## src/rtl/mem_stage_pkg.sv

```systemverilog
// Shared types and bus tag encoding for the memory-stage access unit.
package mem_stage_pkg;

    typedef enum logic [1:0] {
        OP_NONE  = 2'd0,
        OP_READ  = 2'd1,
        OP_WRITE = 2'd2,
        OP_RMW   = 2'd3
    } mem_op_t;

    typedef enum logic [2:0] {
        ST_IDLE,
        ST_REQ_ADDR,
        ST_REQ_DATA,
        ST_WAIT_RESP,
        ST_HOLD
    } state_t;

    // Tag header fields, most-significant first: {op, MEMORY, DATA}.
    localparam logic       TAG_READ   = 1'b1;
    localparam logic       TAG_WRITE  = 1'b0;
    localparam logic [3:0] TAG_MEMORY = 4'b0001;
    localparam logic       TAG_DATA   = 1'b1;
    localparam int         TAG_HDR_W  = 6;

    // Header bits of reqtag; the top pads the remaining low bits with zeros.
    function automatic logic [TAG_HDR_W-1:0] mk_reqtag(input logic is_write);
        return {(is_write ? TAG_WRITE : TAG_READ), TAG_MEMORY, TAG_DATA};
    endfunction

endpackage

```

## src/rtl/mem_beat_serdes.sv

```systemverilog
// Beat counter plus serialiser (wdata -> bus beats, MS beat first) and
// deserialiser (response beats -> DATA_W word, MS beat first).
module mem_beat_serdes #(
    parameter int BUS_W = 64,
    parameter int BEATS = 1
) (
    input  logic                     clk,
    input  logic                     reset,
    input  logic                     load,
    input  logic [BEATS*BUS_W-1:0]   wdata,
    input  logic                     tx_adv,
    input  logic                     rx_shift,
    input  logic                     rx_clr,
    input  logic [BUS_W-1:0]         resp,
    output logic [BUS_W-1:0]         tx_beat,
    output logic [BEATS*BUS_W-1:0]   rx_data,
    output logic                     last_beat
);
    localparam int DATA_W = BEATS * BUS_W;
    localparam int CNT_W  = (BEATS > 1) ? $clog2(BEATS) : 1;

    logic [CNT_W-1:0]  cnt;
    logic [DATA_W-1:0] tx_q;
    logic [DATA_W-1:0] rx_q;

    assign last_beat = (cnt == CNT_W'(BEATS - 1));
    assign tx_beat   = tx_q[DATA_W-1 -: BUS_W];
    assign rx_data   = rx_q;

    // Beat counter: wraps after the last beat so every phase starts at zero.
    always_ff @(posedge clk or posedge reset) begin
        // NOTE: state is updated with <= so all registers sample pre-edge values.
        if (reset)                   cnt <= '0;
        else if (load)               cnt <= '0;
        else if (tx_adv || rx_shift) cnt <= last_beat ? '0 : cnt + 1'b1;
    end

    // Outgoing data shifts left so the current beat is always the top BUS_W bits.
    always_ff @(posedge clk or posedge reset) begin
        if (reset)       tx_q <= '0;
        else if (load)   tx_q <= wdata;
        else if (tx_adv) tx_q <= tx_q << BUS_W;
    end

    // Incoming beats enter at the bottom, so the first beat ends up most significant.
    always_ff @(posedge clk or posedge reset) begin
        if (reset)         rx_q <= '0;
        else if (rx_clr)   rx_q <= '0;
        else if (rx_shift) rx_q <= (rx_q << BUS_W) | DATA_W'(resp);
    end

endmodule

```

## src/rtl/mem_stage_access_unit.sv

```systemverilog
// Memory-stage engine: issues READ / WRITE / RMW accesses on the D-cache
// core bus, stalls the pipeline while busy and holds the result for writeback.
// Optional build macro MEM_STAGE_TIMEOUT_EN adds a response timeout.
module mem_stage_access_unit
    import mem_stage_pkg::*;
#(
    parameter int ADDR_W         = 64,
    parameter int BUS_W          = 64,
    parameter int BEATS          = 1,
    parameter int TAG_W          = 13,
    parameter int TIMEOUT_CYCLES = 256
) (
    input  logic                   clk,
    input  logic                   reset,
    input  logic                   in_valid,
    input  logic [1:0]             in_op,
    input  logic [ADDR_W-1:0]      in_addr,
    input  logic [BEATS*BUS_W-1:0] in_wdata,
    input  logic                   wb_stall,
    output logic                   stall_out,
    output logic                   done_out,
    output logic [BEATS*BUS_W-1:0] rdata_out,
    output logic                   err_out,
    output logic                   reqcyc,
    output logic [BUS_W-1:0]       req,
    output logic [TAG_W-1:0]       reqtag,
    input  logic                   reqack,
    input  logic                   respcyc,
    input  logic [BUS_W-1:0]       resp,
    output logic                   respack
);
    localparam int PAD_W = TAG_W - TAG_HDR_W;

    if (PAD_W < 1 || TIMEOUT_CYCLES < 1) begin : g_bad_param
        $error("mem_stage_access_unit: TAG_W must exceed the tag header, TIMEOUT_CYCLES must be positive");
    end

    state_t            state, state_nxt;
    mem_op_t           op_in, op_q;
    logic [ADDR_W-1:0] addr_q;
    logic              wr_phase;
    logic              accept, is_wr, tmo_hit;
    logic [BUS_W-1:0]  tx_beat;
    logic              last_beat;

    assign op_in  = mem_op_t'(in_op);
    assign accept = (state == ST_IDLE) && in_valid && !wb_stall && (op_in != OP_NONE);
    // RMW reuses the WRITE path once its read phase has captured the old data.
    assign is_wr  = (op_q == OP_WRITE) || wr_phase;

`ifdef MEM_STAGE_TIMEOUT_EN
    localparam int TMO_W = $clog2(TIMEOUT_CYCLES + 1);
    logic [TMO_W-1:0] tmo_cnt;
    logic             err_q;

    assign tmo_hit = (state == ST_WAIT_RESP) && !respcyc && (tmo_cnt == TMO_W'(TIMEOUT_CYCLES));
    assign err_out = err_q;

    // Idle-response counter: restarts on WAIT_RESP entry and on every response beat.
    always_ff @(posedge clk or posedge reset) begin
        if (reset)                                  tmo_cnt <= '0;
        else if (state != ST_WAIT_RESP || respcyc)  tmo_cnt <= '0;
        else                                        tmo_cnt <= tmo_cnt + 1'b1;
    end

    // Error flag lives for exactly one HOLD episode.
    always_ff @(posedge clk or posedge reset) begin
        if (reset)                                err_q <= 1'b0;
        else if (tmo_hit)                         err_q <= 1'b1;
        else if (state == ST_HOLD && !wb_stall)   err_q <= 1'b0;
    end
`else
    assign tmo_hit = 1'b0;
    assign err_out = 1'b0;
`endif

    mem_beat_serdes #(
        .BUS_W (BUS_W),
        .BEATS (BEATS)
    ) u_serdes (
        .clk       (clk),
        .reset     (reset),
        .load      (accept),
        .wdata     (in_wdata),
        .tx_adv    ((state == ST_REQ_DATA) && reqack),
        .rx_shift  ((state == ST_WAIT_RESP) && respcyc && !is_wr),
        .rx_clr    (tmo_hit),
        .resp      (resp),
        .tx_beat   (tx_beat),
        .rx_data   (rdata_out),
        .last_beat (last_beat)
    );

    // State register.
    always_ff @(posedge clk or posedge reset) begin
        if (reset) state <= ST_IDLE;
        else       state <= state_nxt;
    end

    // Access context captured at accept; wr_phase marks the RMW write half.
    always_ff @(posedge clk or posedge reset) begin
        if (reset) begin
            op_q     <= OP_NONE;
            addr_q   <= '0;
            wr_phase <= 1'b0;
        end else if (accept) begin
            op_q     <= op_in;
            addr_q   <= in_addr;
            wr_phase <= 1'b0;
        end else if (state == ST_WAIT_RESP && op_q == OP_RMW && !wr_phase && respcyc && last_beat) begin
            wr_phase <= 1'b1;
        end
    end

    // Next-state logic.
    always_comb begin
        // NOTE: default first so every path assigns state_nxt and no latch is inferred.
        state_nxt = state;
        unique case (state)
            ST_IDLE:      if (accept) state_nxt = ST_REQ_ADDR;
            ST_REQ_ADDR:  if (reqack) state_nxt = is_wr ? ST_REQ_DATA : ST_WAIT_RESP;
            ST_REQ_DATA:  if (reqack && last_beat) state_nxt = ST_WAIT_RESP;
            ST_WAIT_RESP: begin
                if (respcyc) begin
                    if (is_wr)          state_nxt = ST_HOLD;
                    else if (last_beat) state_nxt = (op_q == OP_RMW) ? ST_REQ_ADDR : ST_HOLD;
                end else if (tmo_hit) begin
                    state_nxt = ST_HOLD;
                end
            end
            ST_HOLD:      if (!wb_stall) state_nxt = ST_IDLE;
            default:      state_nxt = ST_IDLE;
        endcase
    end

    // Bus and pipeline handshake outputs, decoded from the current state.
    always_comb begin
        reqcyc    = 1'b0;
        req       = '0;
        reqtag    = '0;
        respack   = 1'b0;
        done_out  = 1'b0;
        stall_out = 1'b0;
        unique case (state)
            ST_IDLE: begin
                stall_out = accept;
                done_out  = in_valid && !wb_stall && (op_in == OP_NONE);
            end
            ST_REQ_ADDR: begin
                reqcyc    = 1'b1;
                req       = BUS_W'(addr_q);
                reqtag    = {mk_reqtag(is_wr), {PAD_W{1'b0}}};
                stall_out = 1'b1;
            end
            ST_REQ_DATA: begin
                reqcyc    = 1'b1;
                req       = tx_beat;
                reqtag    = {mk_reqtag(is_wr), {PAD_W{1'b0}}};
                stall_out = 1'b1;
            end
            ST_WAIT_RESP: begin
                respack   = respcyc;
                stall_out = 1'b1;
            end
            ST_HOLD: begin
                done_out  = !wb_stall;
                stall_out = wb_stall;
            end
            default: ;
        endcase
    end

endmodule

```

## config.mk

```make
export PLATFORM = asap7
export DESIGN_NAME = mem_stage_access_unit
export DESIGN_NICKNAME = d
export VERILOG_FILES = /design/src/rtl/mem_stage_pkg.sv /design/src/rtl/mem_beat_serdes.sv /design/src/rtl/mem_stage_access_unit.sv
export SDC_FILE = /design/constraint.sdc
export NUM_CORES = 1
export LEC_CHECK = 0
export BUFFER_PORTS_ARGS = -buffer_cell BUFx2_ASAP7_75t_R
export CORE_MARGIN = 1.5
export CORE_UTILIZATION = 34
export CORNER = TC
export CTS_BUF_LIST = BUFx8_ASAP7_75t_R
export DETAILED_ROUTE_END_ITERATION = 10
export REMOVE_ABC_BUFFERS = 1
export SYNTH_ARGS = -nofsm -noshare
export SYNTH_HDL_FRONTEND = slang
export SYNTH_SLANG_ARGS = --single-unit
```

## constraint.sdc

```tcl
# times in ps, capacitances in fF
create_clock -name clk -period 1799 [get_ports clk]
set_clock_uncertainty 20 [all_clocks]
set_input_delay 179.9 -clock clk [delete_from_list [all_inputs] [get_ports clk]]
set_output_delay 179.9 -clock clk [all_outputs]
set_load 5 [all_outputs]
```

; Word level (Yosys, flattened, before mapping)
; Cells that the tools add are included.
[classes]
mux = 24
n_eq_ne = 12
bitwise_logic = 1
n_addsub = 1
n_reduce_logical = 27
[ops]
columns = cell, n
row1 = 64-bit 2-to-1 mux, 2
row2 = 64-bit one-hot mux with 2 select lines, 1
row3 = 3-bit 2-to-1 mux, 8
row4 = 3-bit one-hot mux with 5 select lines, 1
row5 = 1-bit logical AND, 13
row6 = 13-bit 2-to-1 mux, 1
row7 = 1-bit 2-to-1 mux, 9
row8 = 2-bit inequality test (second input constant), 4
row9 = 2-bit nonzero test, 4
row10 = 3-bit by 2-bit equality test with 1-bit output (second input constant), 2
row11 = 6-bit AND reduction, 1
row12 = 2-bit equality test (second input constant), 2
row13 = 3-bit by 1-bit equality test with 1-bit output (second input constant), 1
row14 = 3-bit equality test (second input constant), 1
row15 = 1-bit logical NOT, 3
row16 = 3-bit logical NOT, 1
row17 = 3-bit inequality test (second input constant), 1
row18 = 1-bit one-hot mux with 3 select lines, 1
row19 = 3-bit OR reduction, 1
row20 = 2-bit logical NOT, 1
row21 = 1-bit logical OR, 2
row22 = 2-bit by 1-bit inequality test with 1-bit output (second input constant), 1
row23 = 1-bit one-hot mux with 2 select lines, 1
row24 = 2-bit OR reduction, 1
row25 = 2 further kinds, 2
[word_totals]
reg_bits = 199
input_bits = 200

; Depth between registers and ports, before layout
; Gate-level depths: netlist of the first run.
[depth]
ltp_word = 7
depth_mapped = 8
mapped_depth_nobuf = 4

; Cells and area by module
; From an unflattened synthesis of the first run, not the netlist that was laid out.
[hier_totals]
cells_unflattened = 1046
hier_area_um2 = 155.452
[modules_own_cells]
columns = mod, cells_per_inst, area_each_um2, instances
row1 = mem_beat_serdes, 621, 95.922, 1
row2 = mem_stage_access_unit, 425, 59.530, 1

; Least setup slack after synthesis of the first run
; Ideal clock, no wire load.
[synth_path]
kind = in2out
from = in wb_stall
to = out stall_out
n_path_buf = 0
t_required_ps = 1599.1
arrival_time_ps = 289.5
path_slack_ps = 1309.6
stages = 4
path_cell_list = INVx1 > OA211x2 > OR3x1 > AO21x1
[synth_via]
elab_chain_cells = 4
[synth_lines]
columns = element, line
row1 = "start, declared", mem_stage_access_unit.sv:19  ; input logic wb_stall,
row2 = 1-bit logical NOT, mem_stage_access_unit.sv:47  ; assign accept = (state == ST_IDLE) && in_valid && !wb_stall && (op_in != OP_NONE);
row3 = 1-bit logical AND (2 in a row), mem_stage_access_unit.sv:47
row4 = 1-bit one-hot mux with 3 select lines *, mem_stage_access_unit.sv:144  ; unique case (state)
row5 = "end, declared", mem_stage_access_unit.sv:20  ; output logic stall_out,
; Mark *: on every way between the ends. The rest lies on a longest branch, timed or not.

; Final worst setup path of the first run
[layout_path]
from = in in_op[1]
to = reg addr_q[50]
[layout_via]
elab_chain_cells = 2
[layout_lines]
columns = element, line
row1 = "start, declared", mem_stage_access_unit.sv:16  ; input logic [1:0] in_op,
row2 = 2-bit nonzero test, mem_stage_access_unit.sv:47
row3 = 1-bit logical AND, mem_stage_access_unit.sv:47
row4 = "end signal, assigned", mem_stage_access_unit.sv:108  ; addr_q <= in_addr;
row5 = "end, declared", mem_stage_access_unit.sv:40  ; logic [ADDR_W-1:0] addr_q;
; No other way between the ends.
; A chain may end at the register's enable or synchronous reset.

==> flow_summary_export.csv, run 1 <==
group,metric,value,unit
run_status,status,"finished, final reports clean",
job,maxCapViolCount,0,
pwr,p_sw_share,42.9,%
grt,grt_pass1_vias,9178,
die,rows,74,
clocking,clk_pin_slew_worst_paths,19,ps
clocking,cts_inserted_buffers,17,
placement,hpwl,2700,um
timing,worst_pin_slew,312,ps
setup_path,critPathKind,"in2reg",
setup_path,r2r-start,"state[1]$_DFFE_PP0P_",
clocking,postCtsHoldBufs,0,
setup_path,worstPathCellList,"BUFx2 -> NOR2x1 -> OR5x1 -> BUFx10 -> BUFx24 -> BUFx24 -> BUFx6f -> NAND2x1 -> OA21x2",
setup_path,crit_required,1824,ps
logic_synthesis,seq_area_frac_synth,53.7,%
pwr,power.internal,464,uW
clocking,clkSinkCount,198,
routing,post-route-drc-count,0,
pwr,seqPwrFrac,35.1,%
timing,layout_min_cycle_time,660,ps
clocking,cts_setup_buffers,0,
grt,grt_overflow,0,
timing,setup_tns,0,ps
setup_path,reg2reg_depth,8,
die,fp.dieW,23.3,um
timing,setup_slack,1139,ps
placement,place_congestion,0.564,
timing,drv_slew,0,
setup_path,slowest_delay,77,ps
timing,maxSlewHeadroom,2.37,%
pwr,p_comb_share,54.8,%
layout,drive_above_1_share,43.5,%
layout,num-nets-final,1537,
logic_synthesis,avgSynthCellArea,0.164,sq um
routing,wl_m3,1460,um
die,core-area,405,sq um
pwr,vdd_drop_max,1310,uV
setup_path,crit_start,"in_op[1]",
pwr,p_leak,114,nW
logic_synthesis,ys_ff_latch,198,
clocking,root_buffer,"BUFx8",
logic_synthesis,ys_types,28,
setup_path,rrSetupSlack,1168,ps
logic_synthesis,netlist_instances,851,
setup_path,slowest_stage,"BUFx6f",
setup_path,arrival,685,ps
layout,syn2layout_area_growth,24.6,%
timing,hold_viol_final,0,
die,start_util,34.6,%
timing,clock.fmax,1520,MHz
setup_path,worst-path-stages,9,
clocking,clock_latency,66,ps
routing,drtIter0Drc,342,
grt,grt_max_degree,151,
placement,port-buffer-count,334,
grt,grt_usage,8.10,%
setup_path,crit_end,"addr_q[50]$_DFFE_PP0P_",
setup_path,endpoint_kind,"flip-flop",
setup_path,cp_max_fo,108,
setup_path,start_kind,"input port",
setup_path,r2r_end,"addr_q[50]$_DFFE_PP0P_",
layout,diodes,0,
die,num_io_pins,346,
setup_path,cp_top_family,"buffers and inverters",
routing,routed_wirelength,3700,um
clocking,h-tree-depth,4,
timing,rsz0062_at_grt,"no",
clocking,cts_buffer_depth,2,
pwr,p_per_area,4660,mW/mm^2
pwr,p_switching,348,uW
routing,wl_m4,679,um
worst_hold_path,min_path_type,"reg2reg",
routing,drt_pass1_iterations,4,
placement,placed_area,169,sq um
die,dieArea,542,sq um
pwr,pwr-share-clk,10.1,%
routing,via_per_inst,6.74,
timing,finalSetupViolCount,0,
timing,period_share,36.7,%
die,fp.dieH,23.3,um
setup_path,cp.buffers_inverters,5,
grt,grt_first_pass_wirelength,5450,um
routing,wl_m2,1390,um
setup_path,cp_common_cell,"BUFx24",
logic_synthesis,netlist_area,140,sq um
routing,wl_per_cell,2.47,um
clocking,cts_tree,"done",
layout,fin_area,174,sq um
clocking,postCtsResizedCells,0,
logic_synthesis,yosys_warnings,1,
routing,vias,10100,
placement,place_ws,1217,ps
routing,detail-route-antenna-nets,0,
## Yosys cell counts
master | n | share of area, %
TIELOx1 | 1 | 0.031
OR3x1 | 2 | 0.13
INVx2 | 1 | 0.042
AND2x2 | 5 | 0.31
OR5x1 | 1 | 0.083
INVx1 | 72 | 2.3
OA22x2 | 1 | 0.10
BUFx3 | 22 | 1.4
AOI21x1 | 3 | 0.25
BUFx2 | 44 | 2.3
DFFASRHQNx1 | 198 | 54
BUFx12f | 12 | 2.3
AND5x1 | 2 | 0.17
NOR2x1 | 3 | 0.19
TIEHIx1 | 1 | 0.031
BUFx4f | 5 | 0.42
AND4x1 | 4 | 0.29
OA21x2 | 194 | 14
OA211x2 | 2 | 0.17
AO21x1 | 70 | 4.4
AO211x2 | 1 | 0.17
NAND2x1 | 68 | 4.3
NAND2x2 | 1 | 0.10
OR2x2 | 3 | 0.19
OAI22x1 | 64 | 6.7
BUFx6f | 4 | 0.42
NAND3x1 | 1 | 0.11
OAI21x1 | 66 | 5.5
## metrics by stage
step,util [%],hold WS [ps],instances,power (mW)
2_1_floorplan,-,52.5,971,0.668
3_3_place_gp,41.9,53.6,1464,0.731
3_5_place_dp,41.9,53.8,1464,0.734
4_1_cts,42.9,53.7,1496,0.816
5_1_grt,43.1,55.0,1498,0.842
6_report,43.1,52.9,1498,0.812
## routing by layer
| metal | vias up | part of all wire [%] | global-route usage, % |
|---|---|---|---|
| M6 | 0 | 0 | 0 |
| M2 | 5558 | 38 | 17.9 |
| M7 | - | 0 | 0 |
| M3 | 743 | 40 | 13.1 |
| M5 | 0 | 4.4 | 2.68 |
| M1 | 3654 | - | - |
| M4 | 145 | 18 | 7.03 |
## layout make-up
cell class | instances | area [sq um]
repair buffers | 347 | 26.4
clock inverters | 15 | 1.08
multi-input cells | 491 | 52.1
fillers | 2018 | 230
well taps | 148 | 4.32
clock buffers | 17 | 2.97
tie cells | 209 | 9.14
flip-flops and latches | 198 | 75.1
inverters | 73 | 3.25
## worst min-delay path by stage
stage	startpoint	to	slack [ps]	depth (start not counted)
finish	u_serdes.tx_beat[42]$_DFFE_PP0P_	u_serdes.tx_beat[42]$_DFFE_PP0P_	53	2
CTS	addr_q[51]$_DFFE_PP0P_	addr_q[51]$_DFFE_PP0P_	54	2
global route	addr_q[18]$_DFFE_PP0P_	addr_q[18]$_DFFE_PP0P_	55	2
detailed placement	addr_q[51]$_DFFE_PP0P_	addr_q[51]$_DFFE_PP0P_	54	2
global placement	addr_q[58]$_DFFE_PP0P_	addr_q[58]$_DFFE_PP0P_	54	2
floorplan	addr_q[0]$_DFFE_PP0P_	addr_q[0]$_DFFE_PP0P_	52	2
## cell usage in the layout, fill, tap and decap left out
| cell type | n |
|---|---|
| OR2x2 | 3 |
| INVx5 | 1 |
| BUFx10 | 1 |
| BUFx8 | 17 |
| NAND3x1 | 1 |
| INVx2 | 5 |
| OR5x1 | 1 |
| NOR2x1 | 3 |
| TIELOx1 | 11 |
| AO211x2 | 1 |
| DFFASRHQNx1 | 198 |
| OAI21x1 | 66 |
| NAND2x1 | 68 |
| AND2x2 | 5 |
| OA21x2 | 194 |
| OAI22x1 | 64 |
| NAND2x2 | 1 |
| AND5x1 | 2 |
| AO21x1 | 70 |
| AOI21x1 | 3 |
| BUFx2 | 334 |
| AND4x1 | 4 |
| BUFx24 | 2 |
| OR3x1 | 2 |
| INVx4 | 4 |
| OA22x2 | 1 |
| INVx3 | 6 |
| BUFx3 | 8 |
| BUFx6f | 2 |
| TIEHIx1 | 198 |
| INVx1 | 72 |
| OA211x2 | 2 |
## tightest hold or removal path: cells and delay by family, from the launching register on
family / cells / cell delay, ps
compound gates: 2 / 26
flops: 1 / 62
## power groups by stage
stage               clock, mW  sequential, mW  combinational, mW
finish                 0.0821           0.285              0.445
global route           0.0876           0.289              0.466
CTS                    0.0842           0.285              0.447
detailed placement          0           0.288              0.446
global placement            0           0.290              0.442
floorplan                   0           0.282              0.386
## logic make-up (layout without fill, tap and decap cells)
logic type / Yosys count / in the layout / share of synthesized area, %
flip-flops: 198 / 198 / 53.7
AND/OR/NAND/NOR: 90 / 90 / 5.83
other: 2 / 209 / 0.0625
buffers and inverters: 160 / 452 / 9.05
AO/OA/AOI/OAI: 401 / 401 / 31.4
## state kept, by name, summed over array words and instances, names as in the netlist
signal / count
wr_phase: 1
u_serdes.tx_beat: 64
u_serdes.rx_data: 64
addr_q: 64
op_q: 2
state: 3
(Power assumes the default switching activity.)
==> inputs of run 2 (changes only) <==
clock period = 586 ps   (was 1799 ps; I/O delays follow)
==> run 2 against run 1 <==
Against the previous run: design area up 8.5%; sequential power rose to 3.1 times the previous value; critical path depth down 4; critical endpoint is now req[52]; largest power group unchanged; highest routed layer unchanged.
==> flow_summary_export.csv, run 2 (synthesized netlist as in run 1, its figures left out) <==
group,metric,value,unit
run_status,status,"finished, final reports clean",
routing,wl_per_cell,2.25,um
setup_path,r2r-start,"state[1]$_DFFE_PP0P_",
job,maxCapViolCount,0,
routing,drt_pass1_iterations,4,
routing,drtIter0Drc,221,
clocking,h-tree-depth,4,
grt,grt_overflow,0,
placement,place_ws,171,ps
timing,period_share,84.1,%
die,num_io_pins,346,
timing,worst_pin_slew,244,ps
setup_path,r2r_end,"addr_q[10]$_DFFE_PP0P_",
clocking,postCtsResizedCells,0,
setup_path,rrSetupSlack,169,ps
placement,hpwl,2810,um
layout,diodes,0,
grt,grt_first_pass_wirelength,5810,um
routing,routed_wirelength,3820,um
timing,maxSlewHeadroom,23.8,%
clocking,clkSinkCount,198,
grt,grt_max_degree,103,
setup_path,arrival,414,ps
routing,post-route-drc-count,0,
pwr,p_per_area,13400,mW/mm^2
timing,whs,5.66,ps
routing,detail-route-antenna-nets,0,
layout,final_util,46.7,%
clocking,cts_tree,"done",
timing,finalSetupViolCount,0,
setup_path,cp_max_fo,18,
die,fp.dieW,23.3,um
layout,syn2layout_area_growth,35.2,%
worst_hold_path,min_path_type,"in2async",
routing,via_per_inst,6.55,
setup_path,critPathKind,"reg2out",
die,start_util,34.6,%
die,core-area,405,sq um
timing,hold_viol_final,0,
routing,vias,11128,
setup_path,reg2reg_depth,5,
grt,grt_usage,8.41,%
die,rows,74,
clocking,root_buffer,"BUFx8",
clocking,cts_buffer_depth,2,
placement,port-buffer-count,334,
clocking,cts_inserted_buffers,17,
die,dieArea,542,sq um
layout,layout.cells.most_common,"BUFx2",
placement,place_congestion,0.577,
setup_path,start_kind,"flip-flop",
layout,layout.cells.most_common_list,"BUFx2 (529), DFFASRHQNx1 (198), TIEHIx1 (198)",
timing,rsz0062_at_grt,"no",
die,fp.dieH,23.3,um
clocking,clock_latency,66,ps
layout,nFillCells,2030,
layout,num-nets-final,1739,
timing,setup_slack,93.4,ps
layout,drive_above_1_share,50.8,%
setup_path,endpoint_kind,"output port",
grt,grt_pass1_vias,10411,
timing,drv_slew,0,
timing,layout_min_cycle_time,493,ps
setup_path,crit_required,507,ps
pwr,vdd_drop_max,4010,uV
timing,clock.fmax,2030,MHz
pwr,p_leak,127,nW
clocking,clk_pin_slew_worst_paths,21,ps
-- run 2: cell count changes in the layout (fill, tap and decap cells not counted), sizes merged --
cell,change
BUF,+205
INV,-3
-- run 2: cell type report --
class	count	area [sq um]	area share [%]
Inverter	73	3.25	1.72
Tap cell	148	4.32	2.28
Tie cell	209	9.14	4.83
Multi-Input combinational cell	491	52.1	27.5
Timing Repair Buffer	549	40.8	21.6
Clock buffer	20	3.50	1.85
Sequential cell	198	75.1	39.7
Clock inverter	12	0.948	0.501
-- run 2: power breakdown --
part           leakage [nW]  switching, mW  internal, mW
clock network          5.82          0.143         0.124
logic                  85.2          0.774         0.616
registers              36.1          0.167         0.712
-- run 2: metal layers --
layer / vias to the layer above / wire, um / track usage [%]
M7: - / 0 / 0
M6: 0 / 0 / 0
M5: 0 / 136 / 2.32
M4: 140 / 585 / 5.30
M3: 788 / 1580 / 14.3
M2: 6142 / 1520 / 20.0
M1: 4058 / - / -
-- run 2: worst max-delay path by stage --
| stage | start | endpoint | slack (ps) |
|---|---|---|---|
| after floorplan | state[2]$_DFFE_PP0P_ | addr_q[0]$_DFFE_PP0P_ | -638 |
| after CTS | state[1]$_DFFE_PP0P_ | req[58] | 92 |
| after detailed placement | state[1]$_DFFE_PP0P_ | req[58] | 171 |
| after global routing | state[1]$_DFFE_PP0P_ | req[52] | 75 |
| final | state[2]$_DFFE_PP0P_ | req[52] | 93 |
| after global placement | state[2]$_DFFE_PP0P_ | req[24] | 176 |
-- run 2: through the flow --
stage / total power [mW] / TNS [ps] / area [sq um] / std cells
after floorplan: 2.05 / -93549 / 139 / 971
after global placement: 2.25 / 0 / 170 / 1473
after detailed placement: 2.26 / 0 / 170 / 1473
after CTS: 2.54 / 0 / 189 / 1700
after global routing: 2.63 / 0 / 189 / 1700
final: 2.54 / 0 / 189 / 1700
-- run 2: timing repair --
item	4_1_cts	5_1_grt
setup buffers	0	0
endpoints found under the setup margin	0	0
hold endpoints to repair	196	0
hold buffers	195	0
-- run 2: worst max-delay path, stage by stage (launching register included) --
cell and delay [ps]:
DFFASRHQNx1 98, NAND2x2 32, OR2x2 76, BUFx3 66, OAI22x1 23, BUFx2 33
==> inputs of run 3 (changes only) <==
ABC_AREA = 1   (was unset)
clock period = 460 ps   (was 586 ps; I/O delays follow)
==> run 3 against run 2 <==
Against the previous run: worst setup slack worse by 77 ps; highest routed layer unchanged; global-route usage is 0.43 points higher; clock power is 24% higher; synthesized area is 2.8% lower; largest power group unchanged; combinational power hardly changed; non-clock buffer count is 200 higher; largest cell class unchanged.
==> flow_summary_export.csv, run 3 <==
group,metric,value,unit
run_status,status,"finished, final reports clean",
logic_synthesis,ys_ff_latch,198,
timing,setup_tns,0,ps
grt,grt_max_degree,69,
setup_path,cp_max_fo,26,
timing,layout_min_cycle_time,444,ps
setup_path,worstPathCellList,"INVx3 -> NOR2x2 -> NAND2x1 -> BUFx4 -> OAI22x1 -> BUFx2",
routing,drt_pass1_iterations,4,
worst_hold_path,min_path_type,"in2reg",
die,fp.dieH,23.0,um
logic_synthesis,synth.largest_area_cell,"DFFASRHQNx1",
setup_path,cp.buffers_inverters,3,
grt,grt_first_pass_wirelength,5900,um
routing,wl_per_cell,2.06,um
clocking,clock_latency,69,ps
die,fp.dieW,23.0,um
timing,maxSlewHeadroom,24.5,%
clocking,cts_buffer_depth,2,
layout,layout.cells.most_common,"BUFx2",
setup_path,slowest_delay,89,ps
logic_synthesis,ys_async_sr_fraction,100,%
pwr,p_per_area,13600,mW/mm^2
clocking,root_buffer,"BUFx8",
grt,grt_overflow,0,
setup_path,slowest_stage,"DFFASRHQNx1",
logic_synthesis,yosys_warnings,1,
logic_synthesis,synth_commonest_cells,"DFFASRHQNx1 (198), AO21x1 (130), NAND2x1 (77)",
timing,period_share,96.5,%
clocking,cts_inserted_buffers,17,
setup_path,crit_start,"state[2]$_DFFE_PP0P_",
routing,vias,11866,
setup_path,endpoint_kind,"output port",
logic_synthesis,netlist_instances,854,
routing,wl_m3,1670,um
setup_path,crit_required,394,ps
setup_path,worst-path-stages,6,
timing,worst_pin_slew,242,ps
pwr,p_leak,141,nW
timing,setup_slack,16.3,ps
placement,place_congestion,0.566,
logic_synthesis,ys_types,28,
layout,diodes,0,
clocking,clk_pin_slew_worst_paths,18,ps
logic_synthesis,netlist.area_leader.share,55.2,%
logic_synthesis,seq_area_frac_synth,55.2,%
clocking,clkSinkCount,198,
placement,place_ws,83.3,ps
pwr,vdd_drop_max,3990,uV
layout,layout.cells.most_common_list,"BUFx2 (724), DFFASRHQNx1 (198), TIEHIx1 (198)",
timing,drv_slew,0,
timing,hold_viol_final,0,
routing,top_layer,"M5",
setup_path,r2r_end,"u_serdes.tx_beat[33]$_DFFE_PP0P_",
logic_synthesis,synth_area_leaders,"DFFASRHQNx1 (55%), AO21x1 (8.4%), OAI22x1 (7.0%)",
clocking,h-tree-depth,4,
pwr,power,2.75,mW
setup_path,crit_end,"req[11]",
logic_synthesis,netlist_area,136,sq um
grt,grt_pass1_vias,10814,
logic_synthesis,synthFlopType,"DFFASRHQNx1",
routing,routed_wirelength,3940,um
layout,num-nets-final,1952,
die,rows,73,
setup_path,rrSetupSlack,100,ps
die,core-area,393,sq um
timing,clock.fmax,2250,MHz
layout,syn2layout_area_growth,48.8,%
routing,via_per_inst,6.21,
routing,wl_m4,650,um
placement,port-buffer-count,334,
grt,grt_usage,8.84,%
setup_path,r2r-start,"state[2]$_DFFE_PP0P_",
setup_path,reg2reg_depth,6,
job,maxCapViolCount,0,
routing,drtIter0Drc,287,
setup_path,cp_top_family,"buffers and inverters",
die,start_util,34.6,%
logic_synthesis,yosysMostFrequentCell,"DFFASRHQNx1",
timing,finalSetupViolCount,0,
routing,wl_m2,1450,um
die,dieArea,529,sq um
clocking,cts_tree,"done",
setup_path,start_kind,"flip-flop",
layout,drive_above_1_share,44.8,%
logic_synthesis,avgSynthCellArea,0.159,sq um
timing,whs,6.08,ps
setup_path,arrival,378,ps
routing,post-route-drc-count,0,
die,num_io_pins,346,
setup_path,critPathKind,"reg2out",
placement,hpwl,2760,um
routing,detail-route-antenna-nets,0,
[run 3: cell count changes after synthesis, sizes merged, moves of 10 or more]
cell,delta
AO21,+60
NAND2,+10
NOR2,+70
BUF,-10
AND3,+67
OA21,-192
[run 3: report_power, final]
part,internal (mW),total [mW],switching [mW]
registers,0.824,1.02,0.196
logic,0.536,1.40,0.864
clock network,0.154,0.331,0.177
total,1.51,2.75,1.24
[run 3: routing by layer]
layer	global-route usage (%)	vias up
M1	-	4414
M2	19.4	6347
M3	14.9	935
M4	6.95	170
M5	2.91	0
M6	0	0
M7	0	-
[run 3: timing repair]
action / CTS / global route
setup buffers: 0 / 3
setup endpoints to repair: 0 / 49
hold buffers: 305 / 85
resized for setup: 0 / 2
endpoints found under the hold margin: 255 / 49
[run 3: stage by stage]
stage                     area (sq um)  std cells  util (%)
after floorplan                    138        984         -
after global placement             169       1486      43.1
after detailed placement           169       1486      43.1
after CTS                          196       1822      49.8
after global routing               202       1910      51.5
final                              202       1910      51.5
[run 3: worst register-to-register path: cells and delay by family, from the launching register on]
kind | cells | stage delay [ps]
DFF | 1 | 89
buffers and inverters | 2 | 83
and+or+nand+nor | 2 | 56
AOI/OAI and AO/OA | 2 | 90
[run 3: final cells by class]
type                    count  area [sq um]
tie cells                 209          9.14
flip-flops and latches    198          75.1
fillers                  1982           191
clock buffers              20          3.50
repair buffers            749          55.7
clock inverters            11         0.729
well taps                 146          4.26
inverters                  78          3.50
multi-input cells         499          50.3
[run 3: worst min path at each step]
stage | startpoint | depth (start not counted) | slack, ps | to
4_1_cts | resp[42] | 3 | -17 | u_serdes.rx_data[42]$_DFFE_PP0P_
6_report | resp[3] | 4 | 6 | u_serdes.rx_data[3]$_DFFE_PP0P_
2_1_floorplan | in_wdata[0] | 2 | 33 | u_serdes.tx_beat[0]$_DFFE_PP0P_
3_3_place_gp | op_q[0]$_DFFE_PP0P_ | 1 | 37 | op_q[0]$_DFFE_PP0P_
3_5_place_dp | op_q[0]$_DFFE_PP0P_ | 1 | 38 | op_q[0]$_DFFE_PP0P_
5_1_grt | in_addr[60] | 4 | 0.001 | addr_q[60]$_DFFE_PP0P_
[run 3: kinds of logic (layout without fill, tap and decap cells)]
group,count (synthesis),in the layout,share of synthesized area (%)
compound gates,270,270,21.8
simple gates,229,229,15.2
flops,198,198,55.2
buf+inv,155,858,7.68
other cells,2,209,0.0644
